--- config.mk ---
export PLATFORM = ihp-sg13g2
export DESIGN_NAME = irs_readout_scheduler
export DESIGN_NICKNAME = d
export VERILOG_FILES = /design/src/rtl/irs_readout_scheduler.sv
export SDC_FILE = /design/constraint.sdc
export NUM_CORES = 1
export LEC_CHECK = 0
export BUFFER_PORTS_ARGS = -buffer_cell sg13g2_buf_2
export CORE_UTILIZATION = 47
export CTS_BUF_LIST = sg13g2_buf_8
export DETAILED_ROUTE_END_ITERATION = 10
export GPL_ROUTABILITY_DRIVEN = 1
export HOLD_SLACK_MARGIN = 0.08
export PLACE_DENSITY = 0.85
export SLEW_MARGIN = 20
export SYNTH_ARGS = -nofsm -noshare
export SYNTH_HDL_FRONTEND = slang
export SYNTH_SLANG_ARGS = --single-unit
--- constraint.sdc ---
create_clock -name clk_i -period 1.04 [get_ports clk_i]
set_input_delay 0 -clock clk_i [delete_from_list [all_inputs] [get_ports clk_i]]
set_output_delay 0 -clock clk_i [all_outputs]
set_load 0.05 [all_outputs]
--- src/rtl/irs_readout_scheduler.sv ---
// irs_readout_scheduler: sequences block readout across up to four IRS stacks.
// Starts each selected stack's readout controller in ascending order and
// merges the per-stack data streams into one tagged output stream.
// Optional build macro IRS_READOUT_TIMEOUT_EN adds a per-stack watchdog that
// aborts a stalled controller and flags err_o.
module irs_readout_scheduler #(
   parameter int unsigned NUM_STACKS     = 4,
   parameter int unsigned RELEASE_CYCLES = 2,
   parameter int unsigned TIMEOUT_CYCLES = 4096
) (
   input  logic                     clk_i,
   input  logic                     rst_n_i,
   input  logic                     req_i,
   input  logic [NUM_STACKS-1:0]    stack_mask_i,
   input  logic [7:0]               ch_mask_i,
   output logic                     busy_o,
   output logic                     ack_o,
   output logic                     err_o,
   output logic [NUM_STACKS-1:0]    rd_start_o,
   output logic [7:0]               rd_ch_sel_o,
   input  logic [12*NUM_STACKS-1:0] rd_dat_i,
   input  logic [NUM_STACKS-1:0]    rd_valid_i,
   input  logic [NUM_STACKS-1:0]    rd_done_i,
   output logic [11:0]              dat_o,
   output logic [1:0]               stack_o,
   output logic                     valid_o,
   output logic                     last_o
);

   if (NUM_STACKS < 1 || NUM_STACKS > 4 || TIMEOUT_CYCLES > 65535) begin : g_param_check
      $error("irs_readout_scheduler: illegal NUM_STACKS or TIMEOUT_CYCLES");
   end

   localparam logic [2:0] S_IDLE    = 3'd0;
   localparam logic [2:0] S_SELECT  = 3'd1;
   localparam logic [2:0] S_START   = 3'd2;
   localparam logic [2:0] S_WAIT    = 3'd3;
   localparam logic [2:0] S_RELEASE = 3'd4;
   localparam logic [2:0] S_FINISH  = 3'd5;

   logic [2:0]            state;
   logic [NUM_STACKS-1:0] pend;
   logic [7:0]            chm;
   logic [1:0]            k_q;
   logic [1:0]            low_k;
   logic [NUM_STACKS-1:0] k_onehot;
   logic [15:0]           rel_cnt;
   logic                  sel_valid;
   logic                  sel_done;
   logic [11:0]           sel_dat;
   logic                  abort;

   assign rd_ch_sel_o = chm;

   // Lowest pending stack, and the input lanes of the stack currently served
   always_comb begin
      low_k     = '0;
      k_onehot  = '0;
      sel_valid = 1'b0;
      sel_done  = 1'b0;
      sel_dat   = '0;
      for (int unsigned i = NUM_STACKS; i > 0; i--) begin
         if (pend[i-1]) low_k = 2'(i-1);
      end
      for (int unsigned i = 0; i < NUM_STACKS; i++) begin
         if (2'(i) == k_q) begin
            k_onehot[i] = 1'b1;
            sel_valid   = rd_valid_i[i];
            sel_done    = rd_done_i[i];
            sel_dat     = rd_dat_i[12*i +: 12];
         end
      end
   end

`ifdef IRS_READOUT_TIMEOUT_EN
   logic [15:0] wdog;

   // A valid word in the same cycle as expiry keeps the stack alive
   assign abort = (state == S_WAIT) && !sel_valid && (wdog == 16'(TIMEOUT_CYCLES));

   // Watchdog: clocks since the stack was started or last delivered a word
   always_ff @(posedge clk_i or negedge rst_n_i) begin
      if (!rst_n_i) begin
         wdog <= '0;
      end else if (state == S_START) begin
         wdog <= '0;
      end else if (state == S_WAIT) begin
         if (sel_valid)                         wdog <= '0;
         else if (wdog != 16'(TIMEOUT_CYCLES))  wdog <= wdog + 16'd1;
      end
   end

   // Sticky error flag, cleared when the next request is accepted
   always_ff @(posedge clk_i or negedge rst_n_i) begin
      if (!rst_n_i)                        err_o <= 1'b0;
      else if (state == S_IDLE && req_i)   err_o <= 1'b0;
      else if (abort)                      err_o <= 1'b1;
   end
`else
   assign abort = 1'b0;
   assign err_o = 1'b0;
`endif

   // Request sequencing: one start at a time, lowest stack first
   always_ff @(posedge clk_i or negedge rst_n_i) begin
      if (!rst_n_i) begin
         state      <= S_IDLE;
         pend       <= '0;
         chm        <= '0;
         k_q        <= '0;
         rel_cnt    <= '0;
         busy_o     <= 1'b0;
         ack_o      <= 1'b0;
         rd_start_o <= '0;
      end else begin
         ack_o <= 1'b0;
         case (state)
            S_IDLE: begin
               if (req_i) begin
                  pend   <= stack_mask_i;
                  chm    <= ch_mask_i;
                  busy_o <= 1'b1;
                  if (stack_mask_i == '0 || ch_mask_i == '0) begin
                     state <= S_FINISH;
                     ack_o <= 1'b1;
                  end else begin
                     state <= S_SELECT;
                  end
               end
            end
            S_SELECT: begin
               k_q   <= low_k;
               state <= S_START;
            end
            S_START: begin
               rd_start_o <= k_onehot;
               state      <= S_WAIT;
            end
            S_WAIT: begin
               if ((sel_valid && sel_done) || abort) begin
                  pend       <= pend & ~k_onehot;
                  rd_start_o <= '0;
                  rel_cnt    <= '0;
                  state      <= S_RELEASE;
               end
            end
            S_RELEASE: begin
               if (32'(rel_cnt) + 32'd1 >= RELEASE_CYCLES) begin
                  if (pend != '0) begin
                     state <= S_SELECT;
                  end else begin
                     state <= S_FINISH;
                     ack_o <= 1'b1;
                  end
               end else begin
                  rel_cnt <= rel_cnt + 16'd1;
               end
            end
            S_FINISH: begin
               busy_o <= 1'b0;
               state  <= S_IDLE;
            end
            default: state <= S_IDLE;
         endcase
      end
   end

   // Registered merge of the served stack's words; last only on the final stack's done
   always_ff @(posedge clk_i or negedge rst_n_i) begin
      if (!rst_n_i) begin
         valid_o <= 1'b0;
         last_o  <= 1'b0;
         dat_o   <= '0;
         stack_o <= '0;
      end else begin
         valid_o <= 1'b0;
         last_o  <= 1'b0;
         if (state == S_WAIT && sel_valid) begin
            valid_o <= 1'b1;
            dat_o   <= sel_dat;
            stack_o <= k_q;
            last_o  <= sel_done && (pend == k_onehot);
         end
      end
   end

endmodule

--- ihp-sg13g2_excerpts/config.mk ---
# Excerpt of ihp-sg13g2/config.mk
# A value set with ?= is a default, which the design's own settings replace.
export DONT_USE_CELLS += \
sg13g2_lgcp_1 \
sg13g2_sighold \
sg13g2_slgcp_1 \
sg13g2_dfrbp_2
export IO_PLACER_V ?= Metal2
export IO_PLACER_H ?= Metal3
export MIN_ROUTING_LAYER    ?= Metal2
export MAX_ROUTING_LAYER    ?= Metal5
--- ihp-sg13g2_excerpts/tech.lef ---
# Excerpt of ihp-sg13g2/lef/sg13g2_tech.lef
LAYER Metal2
  TYPE ROUTING ;
  DIRECTION VERTICAL ;
  PITCH 0.48 ;
  WIDTH 0.20 ;
END Metal2
LAYER Metal3
  TYPE ROUTING ;
  DIRECTION HORIZONTAL ;
  PITCH 0.42 ;
  WIDTH 0.20 ;
END Metal3
LAYER Metal4
  TYPE ROUTING ;
  DIRECTION VERTICAL ;
  PITCH 0.48 ;
  WIDTH 0.20 ;
END Metal4
LAYER Metal5
  TYPE ROUTING ;
  DIRECTION HORIZONTAL ;
  PITCH 0.42 ;
  WIDTH 0.20 ;
END Metal5
# Excerpt of ihp-sg13g2/lef/sg13g2_stdcell.lef
SITE CoreSite
  CLASS CORE ;
  SIZE 0.48 BY 3.78 ;
END CoreSite
--- ihp-sg13g2_excerpts/setRC.tcl ---
# Excerpt of ihp-sg13g2/setRC.tcl
# Resistance in kohm and capacitance in pF, per um of wire. Final timing uses extracted values instead.
set_layer_rc -layer Metal2 -resistance 2.53519E-03 -capacitance 1.69121E-04
set_layer_rc -layer Metal3 -resistance 1.54329E-03 -capacitance 1.82832E-04
set_layer_rc -layer Metal4 -resistance 6.31424E-04 -capacitance 1.66454E-04
set_layer_rc -layer Metal5 -resistance 6.84051E-04 -capacitance 8.57431E-05
set_wire_rc -signal -resistance 2.07259E-03 -capacitance 1.73072E-04
set_wire_rc -clock -resistance 2.48603E-03 -capacitance 1.44812E-04
--- ihp-sg13g2_excerpts/cells.lib ---
/* Excerpt of the cell library that the flow read, with its values unchanged. It holds, for a
   selection of cell families, the type with the most instances after synthesis of run 1. It also
   covers part of the worst setup path after synthesis of run 1. Some of that path's arcs have their
   delay table, with only the index points near the path's slews and loads. Where several tables fit
   an arc's edges, the slowest sets its delay; tables that set no delay on this path are left out.
   The other tables are samples, cut to their first index points. Everything else is left out. */
/* ihp-sg13g2/lib/sg13g2_stdcell_typ_1p20V_25C.lib */
library (sg13g2_stdcell_typ_1p20V_25C) {
  delay_model : table_lookup;
  capacitive_load_unit (1,pf);
  leakage_power_unit : "1pW";
  time_unit : "1ns";
  voltage_unit : "1V";
  input_threshold_pct_fall : 50;
  input_threshold_pct_rise : 50;
  nom_temperature : 25;
  nom_voltage : 1.2;
  output_threshold_pct_fall : 50;
  output_threshold_pct_rise : 50;
  slew_lower_threshold_pct_fall : 20;
  slew_lower_threshold_pct_rise : 20;
  slew_upper_threshold_pct_fall : 80;
  slew_upper_threshold_pct_rise : 80;
  operating_conditions (sg13g2_stdcell_typ_1p20V_25C) {
    process : 1;
    temperature : 25;
    voltage : 1.2;
  }
  power_lut_template (POWER_7x7ds1) {
    variable_1 : input_transition_time;
    variable_2 : total_output_net_capacitance;
  }
  lu_table_template (TIMING_DELAY_7x7ds1) {
    variable_1 : input_net_transition;
    variable_2 : total_output_net_capacitance;
  }
  power_lut_template (passive_POWER_7x1ds1) {
    variable_1 : input_transition_time;
  }
  cell (sg13g2_a21oi_2) {
    area : 14.5152;
    pin (Y) {
      direction : "output";
      function : "!((A1*A2)+B1)";
      timing () {
        related_pin : "A1";
        timing_sense : negative_unate;
        timing_type : combinational;
        cell_rise (TIMING_DELAY_7x7ds1) {
          index_1 ("0.0186, 0.0966");
          index_2 ("0.001, 0.0468, 0.078");
          values ( \
            "0.0426892, 0.17852, 0.269002", \
            "0.0672979, 0.210893, 0.301835" \
          );
        }
      }
    }
    pin (A1) {
      direction : "input";
      capacitance : 0.00581304;
    }
    pin (A2) {
      direction : "input";
      capacitance : 0.00608028;
    }
    pin (B1) {
      direction : "input";
      capacitance : 0.00564011;
    }
  }
  cell (sg13g2_and2_1) {
    area : 9.072;
    cell_leakage_power : 137.61;
    pin (X) {
      direction : "output";
      function : "(A*B)";
      timing () {
        related_pin : "B";
        timing_sense : positive_unate;
        timing_type : combinational;
        cell_rise (TIMING_DELAY_7x7ds1) {
          index_1 ("0.0186, 0.0966");
          index_2 ("0.001, 0.0234");
          values ( \
            "0.0708644, 0.139707", \
            "0.101782, 0.171414" \
          );
        }
      }
    }
    pin (A) {
      direction : "input";
      capacitance : 0.00254256;
    }
    pin (B) {
      direction : "input";
      capacitance : 0.00253612;
    }
  }
  cell (sg13g2_buf_8) {
    area : 23.5872;
    pin (X) {
      direction : "output";
      function : "A";
      timing () {
        related_pin : "A";
        timing_sense : positive_unate;
        timing_type : combinational;
        cell_rise (TIMING_DELAY_7x7ds1) {
          index_1 ("0.0186, 0.0966, 0.174, 0.3294");
          index_2 ("0.001, 0.1872");
          values ( \
            "0.0558704, 0.128711", \
            "0.0936785, 0.167695", \
            "0.118276, 0.194256", \
            "0.153844, 0.234287" \
          );
        }
        cell_fall (TIMING_DELAY_7x7ds1) {
          index_1 ("0.0186, 0.0966");
          index_2 ("0.001, 0.1872");
          values ( \
            "0.0630408, 0.128584", \
            "0.100198, 0.166951" \
          );
        }
      }
    }
    pin (A) {
      direction : "input";
      capacitance : 0.00856578;
    }
  }
  cell (sg13g2_dfrbpq_1) {
    area : 48.9888;
    cell_leakage_power : 510.516;
    pin (Q) {
      direction : "output";
      function : "IQ";
      timing () {
        related_pin : "CLK";
        timing_sense : non_unate;
        timing_type : rising_edge;
        cell_rise (TIMING_DELAY_7x7ds1) {
          index_1 ("0.0186, 0.0966, 0.174");
          index_2 ("0.001, 0.0234, 0.039");
          values ( \
            "0.156312, 0.221556, 0.264872", \
            "0.193883, 0.259702, 0.303134", \
            "0.219552, 0.28525, 0.328671" \
          );
        }
      }
    }
    pin (CLK) {
      direction : "input";
      capacitance : 0.00276968;
      internal_power () {
        rise_power (passive_POWER_7x1ds1) {
          index_1 ("0.0186, 0.0966, 0.174");
          values ( \
            "0.0110468, 0.0106605, 0.0106869" \
          );
        }
      }
    }
    pin (D) {
      direction : "input";
      capacitance : 0.00141962;
    }
    pin (RESET_B) {
      direction : "input";
      capacitance : 0.00508666;
    }
    ff (IQ,IQN) {
      clear : "RESET_B'";
      clocked_on : "CLK";
      next_state : "D";
    }
  }
  cell (sg13g2_inv_1) {
    area : 5.4432;
    cell_leakage_power : 63.0032;
    pin (Y) {
      direction : "output";
      function : "!(A)";
    }
    pin (A) {
      direction : "input";
      capacitance : 0.00286745;
    }
  }
  cell (sg13g2_mux2_1) {
    area : 18.144;
    cell_leakage_power : 246.339;
    pin (X) {
      direction : "output";
      function : "(!S*A0)+(S*A1)";
      internal_power () {
        related_pin : "S";
        rise_power (POWER_7x7ds1) {
          index_1 ("0.0186, 0.0966");
          index_2 ("0.001, 0.0234");
          values ( \
            "0.00907677, 0.00945737", \
            "0.00898543, 0.00934673" \
          );
        }
      }
    }
    pin (A0) {
      direction : "input";
      capacitance : 0.00278055;
    }
    pin (A1) {
      direction : "input";
      capacitance : 0.00288461;
    }
    pin (S) {
      direction : "input";
      capacitance : 0.00505031;
    }
  }
  cell (sg13g2_mux4_1) {
    area : 38.1024;
    pin (X) {
      direction : "output";
      function : "(A0*(!S0*!S1))+(A1*(S0*!S1))+(A2*(!S0*S1))+(A3*(S0*S1))";
      timing () {
        related_pin : "S0";
        timing_sense : negative_unate;
        timing_type : combinational;
        when : "(A2 * !A3 * S1)";
        cell_fall (TIMING_DELAY_7x7ds1) {
          index_1 ("0.0186, 0.0966");
          index_2 ("0.001, 0.0234, 0.039");
          values ( \
            "0.194835, 0.275779, 0.316005", \
            "0.234428, 0.315231, 0.355565" \
          );
        }
      }
    }
    pin (A0) {
      direction : "input";
      capacitance : 0.0027824;
    }
    pin (A1) {
      direction : "input";
      capacitance : 0.00275974;
    }
    pin (A2) {
      direction : "input";
      capacitance : 0.00278105;
    }
    pin (A3) {
      direction : "input";
      capacitance : 0.00284281;
    }
    pin (S0) {
      direction : "input";
      capacitance : 0.00824878;
    }
    pin (S1) {
      direction : "input";
      capacitance : 0.00501805;
    }
  }
  cell (sg13g2_nor2b_2) {
    area : 12.7008;
    pin (Y) {
      direction : "output";
      function : "!(A+!B_N)";
      timing () {
        related_pin : "B_N";
        timing_sense : positive_unate;
        timing_type : combinational;
        cell_fall (TIMING_DELAY_7x7ds1) {
          index_1 ("0.0186, 0.0966");
          index_2 ("0.001, 0.0468");
          values ( \
            "0.0700496, 0.129777", \
            "0.10684, 0.167617" \
          );
        }
      }
    }
    pin (A) {
      direction : "input";
      capacitance : 0.00567165;
    }
    pin (B_N) {
      direction : "input";
      capacitance : 0.00268047;
    }
  }
  cell (sg13g2_o21ai_1) {
    area : 9.072;
    cell_leakage_power : 126.64;
    pin (Y) {
      direction : "output";
      function : "!((A1+A2)*B1)";
    }
    pin (A1) {
      direction : "input";
      capacitance : 0.00337155;
    }
    pin (A2) {
      direction : "input";
      capacitance : 0.0033406;
    }
    pin (B1) {
      direction : "input";
      capacitance : 0.00320963;
    }
  }
}
# Use of the excerpt's cells after synthesis of run 1
[synth_cell_usage]
columns = ["lib_cell", "n", "area_um2"]
rows = [
  ["dfrbpq_1", 55, 2694.4],
  ["mux2_1", 23, 417.3],
  ["and2_1", 18, 163.3],
  ["o21ai_1", 17, 154.2],
  ["mux4_1", 14, 533.4],
  ["inv_1", 13, 70.8],
  ["buf_8", 3, 70.8],
  ["a21oi_2", 1, 14.5],
  ["nor2b_2", 1, 12.7],
  ["other types (17)", 76, 723.8],
  ["all cells", 221, 4855.2],
]

# Worst setup path after synthesis of run 1, arc by arc
# No wires, ideal clock.
[synth_launch]
path_type = "register to register"
launch_clock_arrival_ns = 0.0000
[synth_arcs]
columns = ["lib_cell", "pins", "edge_in_out", "input_slew_ns", "load_pF", "arc_delay_ns"]
rows = [
  ["dfrbpq_1", "CLK to Q", "rise to rise", 0.0000, 0.0087, 0.1698],
  ["buf_8", "A to X", "rise to rise", 0.0467, 0.0306, 0.0812],
  ["mux4_1", "S0 to X", "rise to fall", 0.0299, 0.0055, 0.2167],
  ["nor2b_2", "B_N to Y", "fall to fall", 0.0461, 0.0084, 0.0928],
  ["buf_8", "A to X", "fall to fall", 0.0315, 0.0354, 0.0813],
  ["a21oi_2", "A1 to Y", "fall to rise", 0.0291, 0.0242, 0.1155],
  ["buf_8", "A to X", "rise to rise", 0.1276, 0.0265, 0.1138],
  ["and2_1", "B to X", "rise to rise", 0.0316, 0.0014, 0.0773],
]
[synth_path_end]
t_arrival_ns = 0.9483
t_required_ns = 0.9241
slack_ns = -0.0242

==> reports/metrics.sh, run 1 <==
RESULT_OF_THE_RUN='complete, but fails checks'
VIOLATED_CHECKS='negative setup slack'
DRIVE_ABOVE_1_SHARE_PCT=37.4
SYNTH-SEQ-CELLS=55
RELSLEWSLACK_PCT=91.9
SYNTH.YOSYS.WARNINGS=1
FRACTION_OF_POWER_SPENT_SWITCHING_NETS_PCT=30.6
FINAL_MAX_SLEW_VIOL_COUNT=0
PLACEDINSTANCEAREA_UM2=5940
FINAL_STANDARD_CELL_AREA_WITHOUT_FILLERS_UM2=6570
GLOBAL_ROUTE_WIRE_LENGTH_BEFORE_REPAIR_UM=16000
WORST-PATH-MAX-FANOUT=6
FP.DIEW_UM=137
NUMBER_OF_FILLER_CELLS_PLACED_IN_THE_LAYOUT=462
GRT_PASS1_VIAS=2350
START_UTIL_PCT=48.8
COMB_POWER_SHARE_PCT=41.4
MOSTFREQUENTLAYOUTCELL='buf_2'
SYNTH_CELL_TYPES=26
FINAL_HPWL_DP_UM=8370
POST_SYNTH.CELL_AREA_AVG_UM2=22.0
SOURCE_TO_SINK_CLOCK_DELAY_AT_THE_LATER_PIN_OF_THE_WORST_SKEW_PAIR_NS=0.17
CTS_SINKS=55
REGTOREGSETUPSLACK_NS=-0.05
CTS_MADE_BUFFERS=9
TIMING.HOLD.WORST.CLASS='primary input to flip-flop'
SETUP_WS_NS=-0.0454
ROUTED_WIRE_LENGTH_PER_INSTANCE_UM=27.9
CLOCK_TREE.ROOT_CELL='buf_8'
CRITICAL_PATH.MAX_STAGE_DELAY_NS=0.24
ARRIVAL_NS=1.14
CTS.HTREE.LEVELS=3
SYN_TO_FINAL_GROWTH_PCT=35.2
PERIOD_SHARE_PCT=104
DRT_ITER0_MARKERS=180
PLACEABLECOREAREA_UM2=9950
DIE_EXTENT_IN_Y_UM=137
MAX-CLOCK-PATH-BUFFERS=2
CRITPATHSLOWESTCELL='mux4_1'
PATH_CLASS='flip-flop to flip-flop'
FINISH.NET_COUNT=449
POWER_LEAKAGE_nW=266
FINALCLOCKSKEW_NS=0.00442
SYN-INSTANCE-COUNT=221
MULTIINPUTGATEAREA_UM2=1960
POWER.NET_SWITCHING_mW=2.73
SYN_NETS=292
NUMBER_OF_MAX_FANOUT_VIOLATIONS_IN_THE_FINAL_REPORT=0
START_OF_THE_WORST_REGISTER_TO_REGISTER_PATH='k_q[0]$_DFFE_PN0P_'
TAPCELL.INSERTED=0
PERIOD_MINUS_SLACK_NS=1.09
SEQ_AREA_UM2=2700
POST_SYN_AREA_UM2=4860
MOST-COMMON-LAYOUT-CELLS='buf_2, dfrbpq_1, buf_1'
ROWS=26
TOTAL_ROUTED_LENGTH_UM=10500
VIA_COUNT=2229
SEQ_POWER_SHARE_PCT=46.1
WORST_HOLD_STARTPOINT='rd_valid_i[0]'
GLOBALROUTEOVERFLOWTOTAL=0
DRT.ANTENNA.VIOLATING_NETS=0
CRITICAL_PATH_REQUIRED_NS=1.10
CRIT_PATH_LAUNCH_TYPE='flip-flop'
ANTENNA_FOUND_INITIAL=0
TIMING.CRITICAL_PATH.CELLS='mux4_1 -> nor2b_2 -> buf_8 -> a21oi_2 -> buf_4 -> and2_1'
GP_CONGESTION=0.521
FMAX_MHz=921
TIMING.MAX_CAP.VIOLATIONS=0
INTERNAL-POWER_mW=6.19
ROUTED_VIA_DENSITY=5.91
CTS.REPORTEDPATHS.CLKPINSLEW_NS=0.03
HOLD_VIOLATIONS=0
CRIT_START='k_q[0]$_DFFE_PN0P_'
PATH_BUF_INV=2
CLOCK_TREE_FROM_TRITONCTS='built'
GRT_UTIL_ALL_LAYERS_PCT=7.90
CRIT_PATH_END_KIND='flip-flop'
SEQUENTIAL_SHARE_OF_THE_SYNTHESIZED_AREA_PCT=55.5
POWER_DENSITY_nW_PER_UM2=1360
CLOCK_POWER_SHARE_PCT=12.5
DRC=0
HOLD-WORST-SLACK_NS=0.127
IO_PINS=102
PORT_BUFFERS=100
IRDROPWORSTVDD_mV=10.5
CP_TOP_FAMILY='multiplexers'
FP.DIEAREA_UM2=18700
N_ANTENNA_CELL=0
FIRSTDRTPASSITERS=4
TIMING.FINAL.SETUP_VIOLATIONS=26
UNREPAIRED_SETUP_ENDPOINTS_AFTER_GLOBAL_ROUTING='true'
TIGHTEST_SLEW_NS=0.204
GRT_MAX_DEGREE=9
-- logic make-up (layout without fill, tap and decap cells) --
family                 after synthesis  after routing  synth area share (%)
AOI/OAI and AO/OA                   37             37                  7.62
buffers and inverters               26            182                  5.05
DFF                                 55             55                  55.5
muxes                               37             37                  19.6
other                                1              1                 0.149
and+or+nand+nor                     65             65                  12.1
-- worst reg2reg max path: cells and delay by family (launching register included) --
kind	cells	stage delay (ns)
AOI/OAI and AO/OA	1	0.11
buffers and inverters	2	0.22
DFF	1	0.22
muxes	1	0.24
and+or+nand+nor	2	0.18
-- metrics by stage --
stage	TNS (ns)	util (%)	worst slack [ns]	power, mW	cells
after floorplan	-0.193	-	-0.0195	6.64	221
after global placement	-0.421	59.6	-0.0347	7.50	345
after detailed placement	-1.91	59.6	-0.0944	7.60	345
after CTS	-0.179	65.2	-0.0435	8.87	373
after global routing	-2.60	66.0	-0.105	9.33	377
final	-0.659	66.0	-0.0454	8.92	377
-- layout make-up --
class	count	share of cell area, %
sequential	55	41.2
multi-input combinational	139	29.9
timing repair buffer	159	24.4
clock buffer	9	3.23
inverter	13	1.08
tie	1	0.111
clock inverter	1	0.0829
-- timing repair --
action | CTS | global route
hold buffers | 14 | 0
setup buffers | 4 | 6
pin swaps | 7 | 4
endpoints found under the hold margin | 16 | 0
resized for setup | 10 | 10
setup endpoints to repair | 32 | 42
-- registers in the layout (all words and copies together) (netlist names), 2 cells and up --
signal       flops
rd_start_o       4
k_q              2
rel_cnt         16
dat_o           12
rd_ch_sel_o      8
stack_o          2
pend             4
state            3
-- routing by layer --
| layer | track usage (%) | wire (um) |
|---|---|---|
| Metal2 | 23.2 | 6590 |
| Metal5 | 0 | 0 |
| Metal4 | 0.203 | 244 |
| Metal3 | 9.82 | 3690 |
-- power groups by stage --
stage,logic (mW),clock network (mW),registers [mW]
3_3_place_gp,3.39,0,4.11
2_1_floorplan,1.76,0,4.88
5_1_grt,3.94,1.21,4.18
6_report,3.69,1.11,4.11
3_5_place_dp,3.48,0,4.13
4_1_cts,3.61,1.14,4.11
-- final timing paths --
| check | to | cells past startpoint |
|---|---|---|
| min | stack_o[0]$_DFFE_PN0P_ | 4 |
| min in group asynchronous | rel_cnt[1]$_DFFE_PN0P_ | 2 |
| max | rel_cnt[9]$_DFFE_PN0P_ | 6 |
| max in group asynchronous | stack_o[1]$_DFFE_PN0P_ | 4 |
| min reg2reg | rel_cnt[3]$_DFFE_PN0P_ | 1 |
| max reg2reg | rel_cnt[9]$_DFFE_PN0P_ | 6 |
-- synthesized netlist by cell type --
cell type,instances,area [um2]
nor2_1,11,79.8
nor3_1,5,45.4
nand2_1,10,72.6
buf_8,3,70.8
nand4_1,2,21.8
a21o_1,6,76.2
nor2b_1,1,9.07
a21oi_2,1,14.5
a21oi_1,9,81.6
buf_4,3,43.5
dfrbpq_1,55,2690
and3_1,1,12.7
tielo,1,7.26
nor4_1,9,98.0
and2_1,18,163
nand3b_1,2,25.4
nand2b_1,4,36.3
inv_1,13,70.8
nand2_2,1,10.9
mux4_1,14,533
buf_2,5,45.4
nor2b_2,1,12.7
buf_1,2,14.5
mux2_1,23,417
a22oi_1,4,43.4
o21ai_1,17,154
No activity file was read; power rests on OpenSTA's default activity.
==> run 2, diff against run 1 <==
--- a/config.mk
+++ b/config.mk
@@ -6,6 +6,7 @@
 export NUM_CORES = 1
 export LEC_CHECK = 0
 export BUFFER_PORTS_ARGS = -buffer_cell sg13g2_buf_2
+export CORE_ASPECT_RATIO = 0.7
 export CORE_UTILIZATION = 47
 export CTS_BUF_LIST = sg13g2_buf_8
 export DETAILED_ROUTE_END_ITERATION = 10
==> run 2 against run 1 <==
Compared with the run above:
- the flow still finishes with violations (negative setup slack)
- clock skew up 0.0019 ns
- final cell count down 0.27%
- worst hold slack worse by 0.017 ns
- first-iteration DRC count down 67%
- sequential cell count unchanged
- combinational power about the same
- routed wire length up 2.9%
- critical path type unchanged
==> reports/metrics.sh, run 2 (synthesis gave the netlist of run 1 again) <==
CTS_MADE_BUFFERS=9  # unchanged
N_ANTENNA_CELL=0  # unchanged
LARGEST_REG_FLOPS=16  # unchanged
CTS.HTREE.LEVELS=3  # unchanged
FRACTION_OF_POWER_SPENT_SWITCHING_NETS_PCT=31.1  # +0.51 points
GRT_MAX_DEGREE=9  # unchanged
NUMBER_OF_MAX_FANOUT_VIOLATIONS_IN_THE_FINAL_REPORT=0  # unchanged
CRITICAL_PATH_REQUIRED_NS=1.09  # about the same
DRT_ITER0_MARKERS=60  # -67%
HOLD_VIOLATIONS=0  # unchanged
DIE_EXTENT_IN_Y_UM=120  # -12%
FP.DIEW_UM=156  # +15%
DRIVE_ABOVE_1_SHARE_PCT=36.4  # -0.96 points
GLOBALROUTEOVERFLOWTOTAL=0  # unchanged
CTS.REPORTEDPATHS.CLKPINSLEW_NS=0.03  # about the same
PLACEABLECOREAREA_UM2=10100  # +1.1%
CRIT_PATH_LAUNCH_TYPE='flip-flop'
ROUTED_VIA_DENSITY=5.91  # about the same
HOLD_END='stack_o[0]$_DFFE_PN0P_'
MAX-CLOCK-PATH-BUFFERS=2  # unchanged
DRT.ANTENNA.VIOLATING_NETS=0  # unchanged
TIMING.REG2REG.WORST_PATH_DEPTH=5  # -1
FINALCLOCKSKEW_NS=0.00632  # +0.00190 ns
TIMING.CRITICAL_PATH.CELLS='mux4_1 -> nor2b_2 -> buf_2 -> buf_8 -> mux2_1'
GLOBAL_ROUTE_WIRE_LENGTH_BEFORE_REPAIR_UM=16400  # +2.2%
RELSLEWSLACK_PCT=90.8  # -1.1 points
CRITICAL_PATH.MAX_STAGE_DELAY_NS=0.22  # -0.02 ns
IRDROPWORSTVDD_mV=11.3  # +8.3%
CRITPATHSLOWESTCELL='mux4_1'
MOSTFREQUENTLAYOUTCELL='buf_2'
GRT_UTIL_ALL_LAYERS_PCT=7.77  # -0.13 points
PERIOD_MINUS_SLACK_NS=1.09  # +0.00166 ns
CTS_SINKS=55  # unchanged
ARRIVAL_NS=1.14  # about the same
WORST-PATH-MAX-FANOUT=8  # +2
POWER.NET_SWITCHING_mW=2.78  # +1.7%
TIMING.FINAL.SETUP_VIOLATIONS=33  # +27%
SETUP_WS_NS=-0.0471  # -0.00166 ns
TOTALPOWERFINAL_mW=8.92  # about the same
DRC=0  # unchanged
START_UTIL_PCT=48.3  # -0.51 points
SYN_TO_FINAL_GROWTH_PCT=34.2
GP_CONGESTION=0.517  # -0.71%
PORT_BUFFERS=100  # unchanged
HOLD-WORST-SLACK_NS=0.110  # -0.0171 ns
TAPCELL.INSERTED=0  # unchanged
PATH_CLASS='flip-flop to flip-flop'
ROWS=22  # -15%
CP_TOP_FAMILY='multiplexers'
REGTOREGSETUPSLACK_NS=-0.05  # about the same
FMAX_MHz=920  # -0.15%
WORST_HOLD_STARTPOINT='rd_valid_i[0]'
FINAL_MAX_SLEW_VIOL_COUNT=0  # unchanged
GRT_PASS1_VIAS=2307  # -1.8%
START_OF_THE_WORST_REGISTER_TO_REGISTER_PATH='k_q[0]$_DFFE_PN0P_'
TIMING.MAX_CAP.VIOLATIONS=0  # unchanged
POWER_DENSITY_nW_PER_UM2=1370  # +0.76%
TOTAL_ROUTED_LENGTH_UM=10800  # +2.9%
UNREPAIRED_SETUP_ENDPOINTS_AFTER_GLOBAL_ROUTING='true'
IO_PINS=102  # unchanged
CLOCK_POWER_SHARE_PCT=12.5  # about the same
MOST-COMMON-LAYOUT-CELLS='buf_2, dfrbpq_1, buf_1'
SEQ_POWER_SHARE_PCT=46.2  # about the same
FIRSTDRTPASSITERS=4  # unchanged
COMB_POWER_SHARE_PCT=41.2  # -0.2 points
ANTENNA_FOUND_INITIAL=0  # unchanged
CRITICAL_PATH.REG2REG.ENDPOINT='stack_o[1]$_DFFE_PN0P_'
INTERNAL-POWER_mW=6.14  # -0.73%
ROUTED_WIRE_LENGTH_PER_INSTANCE_UM=28.8  # +3.1%
RESULT_OF_THE_RUN='complete, but fails checks'
PATH_BUF_INV=2  # unchanged
FP.DIEAREA_UM2=18800  # +0.60%
CRIT_PATH_END_KIND='flip-flop'
VIOLATED_CHECKS='negative setup slack'
SOURCE_TO_SINK_CLOCK_DELAY_AT_THE_LATER_PIN_OF_THE_WORST_SKEW_PAIR_NS=0.18  # about the same
CLOCK_TREE_FROM_TRITONCTS='built'
VIA_COUNT=2222  # -0.31%
TIGHTEST_SLEW_NS=0.232  # +0.0275 ns
FINAL_HPWL_DP_UM=8410  # +0.48%
NUMBER_OF_FILLER_CELLS_PLACED_IN_THE_LAYOUT=461  # -0.22%
LARGEST-REGISTER='rel_cnt'
PERIOD_SHARE_PCT=105  # +0.16 points
FINISH.NET_COUNT=448  # -0.22%
TIMING.HOLD.WORST.CLASS='primary input to flip-flop'
POWER_LEAKAGE_nW=277  # +4.2%
MIN_PATH_CELLS=4  # unchanged
CLOCK_TREE.ROOT_CELL='buf_8'
-- run 2: cell types whose count changed in the layout (fill, tap and decap cells not counted), moves of 2 or more --
cell,change
buf_4,+3
nor4_2,-2
nor4_1,+2
buf_2,-4
-- run 2: metal layers --
layer | GRT usage (%) | wire length (um) | up-vias
Metal1 | - | - | 1164
Metal2 | 21.0 | 6280 | 1020
Metal3 | 11.3 | 4320 | 36
Metal4 | 0 | 221 | 2
Metal5 | 0 | 3 | -
-- run 2: through the flow --
stage | std cells | setup slack [ns] | instance area [um2] | utilization (%) | TNS, ns
finish | 376 | -0.0471 | 6520 | 64.8 | -0.790
global route | 376 | -0.108 | 6520 | 64.8 | -3.00
CTS | 376 | -0.0408 | 6460 | 64.2 | -0.692
detailed placement | 347 | -0.0814 | 5940 | 59.0 | -1.73
global placement | 347 | -0.0262 | 5940 | 59.0 | -0.341
floorplan | 221 | -0.0195 | 4860 | - | -0.193
-- run 2: timing repair --
item                                   CTS  global route
hold buffers                            14             0
setup endpoints to repair               37            41
setup buffers                            5             1
endpoints found under the hold margin   18             0
resized for setup                        6            11
pin swaps                                7             5
-- run 2: worst max-delay path by stage --
stage | from | to | slack, ns | cells after the start
after floorplan | k_q[0]$_DFFE_PN0P_ | rel_cnt[10]$_DFFE_PN0P_ | -0.02 | 7
after global placement | rel_cnt[8]$_DFFE_PN0P_ | rel_cnt[5]$_DFFE_PN0P_ | -0.03 | 6
after detailed placement | k_q[0]$_DFFE_PN0P_ | dat_o[9]$_DFFE_PN0P_ | -0.08 | 5
after CTS | k_q[0]$_DFFE_PN0P_ | rel_cnt[4]$_DFFE_PN0P_ | -0.04 | 6
after global routing | k_q[0]$_DFFE_PN0P_ | pend[1]$_DFFE_PN0P_ | -0.11 | 6
final | k_q[0]$_DFFE_PN0P_ | stack_o[1]$_DFFE_PN0P_ | -0.05 | 5
-- run 2: area by class of cell --
cell class                      instances  area (um2)  area share [%]
Inverter                               13        70.8            1.09
Multi-Input combinational cell        139        1950            29.9
Timing Repair Buffer                  158        1570            24.1
Clock buffer                            9         212            3.26
Clock inverter                          1        5.44          0.0835
Sequential cell                        55        2700            41.5
Tie cell                                1        7.26           0.111
-- run 2: power by group through the flow --
stage / clock [mW] / combinational [mW] / sequential (mW)
after floorplan: 0 / 1.76 / 4.88
after global placement: 0 / 3.39 / 4.12
after detailed placement: 0 / 3.49 / 4.13
after CTS: 1.15 / 3.62 / 4.12
after global routing: 1.22 / 3.94 / 4.18
final: 1.12 / 3.68 / 4.12
-- run 2: worst reg2reg max path, stage delays in order (launching register included) --
cell      delay, ns
dfrbpq_2       0.21
mux4_1         0.22
nor2b_2        0.15
buf_2          0.13
buf_8          0.09
mux2_1         0.16
==> run 3, diff against run 2 <==
--- a/config.mk
+++ b/config.mk
@@ -7,12 +7,12 @@
 export LEC_CHECK = 0
 export BUFFER_PORTS_ARGS = -buffer_cell sg13g2_buf_2
 export CORE_ASPECT_RATIO = 0.7
-export CORE_UTILIZATION = 47
+export CORE_UTILIZATION = 56
 export CTS_BUF_LIST = sg13g2_buf_8
 export DETAILED_ROUTE_END_ITERATION = 10
 export GPL_ROUTABILITY_DRIVEN = 1
 export HOLD_SLACK_MARGIN = 0.08
-export PLACE_DENSITY = 0.85
+export PLACE_DENSITY = 0.95
 export SLEW_MARGIN = 20
 export SYNTH_ARGS = -nofsm -noshare
 export SYNTH_HDL_FRONTEND = slang
==> constraint.sdc (replaced) <==
create_clock -name clk_i -period 1.4 [get_ports clk_i]
set_input_delay 0 -clock clk_i [delete_from_list [all_inputs] [get_ports clk_i]]
set_output_delay 0 -clock clk_i [all_outputs]
set_load 0.05 [all_outputs]
==> run 3 against run 2 <==
Compared with the run above:
- the run now ends clean
- register-to-register slack gained 0.16 ns
- global-route usage increased by 1.1 points
- sequential share of layout area rose by 1.8 points
- count of clock-buffer cells in the layout unchanged
- non-clock buffer count decreased by 21
- die area down 12%
- critical path depth is 1 higher
- highest routed layer is now Metal4
==> reports/metrics.sh, run 3 (synthesis gave the netlist of run 1 again) <==
START_OF_THE_WORST_REGISTER_TO_REGISTER_PATH='k_q[0]$_DFFE_PN0P_'
CTS.HTREE.LEVELS=3  # unchanged
DRT_ITER0_MARKERS=182  # +200%
HOLD_VIOLATIONS=0  # unchanged
TIMING.FINAL.SETUP_VIOLATIONS=0  # -100%
DRIVE_ABOVE_1_SHARE_PCT=33.2  # -3.2 points
CRITPATHSLOWESTCELL='dfrbpq_1'
WORST_HOLD_STARTPOINT='rd_valid_i[0]'
GP_CONGESTION=0.537  # +3.8%
CTS_SINKS=55  # unchanged
TOTAL_ROUTED_LENGTH_UM=10500  # -2.9%
MOSTFREQUENTLAYOUTCELL='buf_2'
PERIOD_SHARE_PCT=92.1  # -12 points
SOURCE_TO_SINK_CLOCK_DELAY_AT_THE_LATER_PIN_OF_THE_WORST_SKEW_PAIR_NS=0.17  # about the same
N_ANTENNA_CELL=0  # unchanged
NUMBER_OF_FILLER_CELLS_PLACED_IN_THE_LAYOUT=339  # -26%
POWER_LEAKAGE_nW=187  # -32%
WORST-PATH-MAX-FANOUT=7  # -1
FINISH.NET_COUNT=427  # -4.7%
FP.DIEW_UM=146  # -6.5%
CRIT_START='k_q[0]$_DFFE_PN0P_'
RESULT_OF_THE_RUN='finished, final reports clean'
UNREPAIRED_SETUP_ENDPOINTS_AFTER_GLOBAL_ROUTING='false'
TAPCELL.INSERTED=0  # unchanged
GRT_MAX_DEGREE=9  # unchanged
MOST-COMMON-LAYOUT-CELLS='buf_2, dfrbpq_1, mux2_1'
DRT.ANTENNA.VIOLATING_NETS=0  # unchanged
ANTENNA_FOUND_INITIAL=0  # unchanged
CRITICAL_PATH.MAX_STAGE_DELAY_NS=0.29  # +0.07 ns
REGTOREGSETUPSLACK_NS=0.11  # +0.16 ns
PERIOD_MINUS_SLACK_NS=1.29  # +0.202 ns
TIMING.HOLD.WORST.CLASS='primary input to flip-flop'
HOLD_END='stack_o[0]$_DFFE_PN0P_'
VIA_COUNT=2219  # -0.14%
DRC=0  # unchanged
TIMING.REG2REG.WORST_PATH_DEPTH=6  # +1
IO_PINS=102  # unchanged
CLOCK_TREE.ROOT_CELL='buf_8'
GRT_UTIL_ALL_LAYERS_PCT=8.86  # +1.1 points
IRDROPWORSTVDD_mV=8.93  # -21%
ROUTED_WIRE_LENGTH_PER_INSTANCE_UM=29.6  # +2.8%
TIMING.CRITICAL_PATH.CELLS='mux4_1 -> nor2b_2 -> a22oi_1 -> buf_4 -> o21ai_1 -> o21ai_1'
ROUTED_VIA_DENSITY=6.25  # +5.8%
TOTALNEGATIVESETUPSLACK_NS=0  # +0.790 ns
NUMBER_OF_MAX_FANOUT_VIOLATIONS_IN_THE_FINAL_REPORT=0  # unchanged
CRIT_PATH_END_KIND='flip-flop'
CTS_MADE_BUFFERS=9  # unchanged
PORT_BUFFERS=100  # unchanged
SYN_TO_FINAL_GROWTH_PCT=28.2
CTS.REPORTEDPATHS.CLKPINSLEW_NS=0.03  # about the same
PATH_CLASS='flip-flop to flip-flop'
FINAL_HPWL_DP_UM=8180  # -2.7%
FIRSTDRTPASSITERS=4  # unchanged
ROWS=20  # -9.1%
LARGEST-REGISTER='rel_cnt'
ARRIVAL_NS=1.34  # +0.20 ns
TOTALPOWERFINAL_mW=6.40  # -28%
CRITICAL_PATH.REG2REG.ENDPOINT='pend[3]$_DFFE_PN0P_'
CRIT_PATH_LAUNCH_TYPE='flip-flop'
GLOBAL_ROUTE_WIRE_LENGTH_BEFORE_REPAIR_UM=16000  # -2.5%
RELSLEWSLACK_PCT=84.5  # -6.3 points
PLACEABLECOREAREA_UM2=8380  # -17%
FINAL_MAX_SLEW_VIOL_COUNT=0  # unchanged
GRT_PASS1_VIAS=2275  # -1.4%
TIMING.MAX_CAP.VIOLATIONS=0  # unchanged
DIE_EXTENT_IN_Y_UM=113  # -5.9%
START_UTIL_PCT=57.9  # +9.7 points
TIGHTEST_SLEW_NS=0.389  # +0.157 ns
FINALCLOCKSKEW_NS=0.00309  # -0.00322 ns
FMAX_MHz=776  # -16%
CRITICAL_PATH_REQUIRED_NS=1.45  # +0.36 ns
GLOBALROUTEOVERFLOWTOTAL=0  # unchanged
CLOCK_TREE_FROM_TRITONCTS='built'
MAX-CLOCK-PATH-BUFFERS=2  # unchanged
TIMING.CRITICAL_PATH.MODE_CELL='o21ai_1'
LARGEST_REG_FLOPS=16  # unchanged
POWER_DENSITY_nW_PER_UM2=1030  # -25%
FP.DIEAREA_UM2=16500  # -12%
MIN_PATH_CELLS=4  # unchanged
run 3: report_power, final:
part,switching [mW],internal (mW),total (mW)
clock network,0.357,0.475,0.832
logic,1.40,1.09,2.48
registers,0.258,2.83,3.09
run 3: per-stage QoR:
stage	cells	area (um2)	hold slack, ns	setup WS, ns	utilization [%]
floorplan	221	4860	0.0970	0.336	-
global placement	330	5760	0.186	0.153	68.7
detailed placement	330	5760	0.191	0.0931	68.7
CTS	354	6210	0.111	0.0895	74.0
global route	355	6220	0.123	0.00126	74.2
finish	355	6220	0.111	0.111	74.2
run 3: how the worst max path moves through the flow:
stage,endpoint,slack [ns],cells past startpoint
after global placement,last_o$_DFF_PN0_,0.15,6
after floorplan,rel_cnt[10]$_DFFE_PN0P_,0.34,7
after global routing,pend[0]$_DFFE_PN0P_,0.001,6
after detailed placement,dat_o[5]$_DFFE_PN0P_,0.09,4
final,pend[3]$_DFFE_PN0P_,0.11,6
after CTS,dat_o[5]$_DFFE_PN0P_,0.09,4
run 3: routing by layer:
metal	up-vias	global-route usage [%]	wire [um]
Metal1	1113	-	-
Metal2	1031	24.4	5850
Metal3	75	12.5	4310
Metal4	0	0.320	354
Metal5	-	0	0
run 3: cell type report:
cell class / count / area, um2 / area share [%]
sequential: 55 / 2690 / 43.3
multi-input combinational: 139 / 1910 / 30.7
timing repair buffer: 137 / 1320 / 21.3
clock buffer: 9 / 212 / 3.41
inverter: 13 / 70.8 / 1.14
tie: 1 / 7.26 / 0.117
clock inverter: 1 / 5.44 / 0.0875
run 3: what timing repair did:
item,CTS,global route
endpoints found under the setup margin,0,7
endpoints found under the hold margin,17,0
setup buffers,0,1
hold buffers,14,0
gates resized for setup,0,2
run 3: critical path: cells and delay by family, from the launching register on:
family                 cells  cell delay, ns
and+or+nand+nor            1            0.21
muxes                      1            0.23
DFF                        1            0.29
AOI/OAI and AO/OA          3            0.33
buffers and inverters      1            0.12
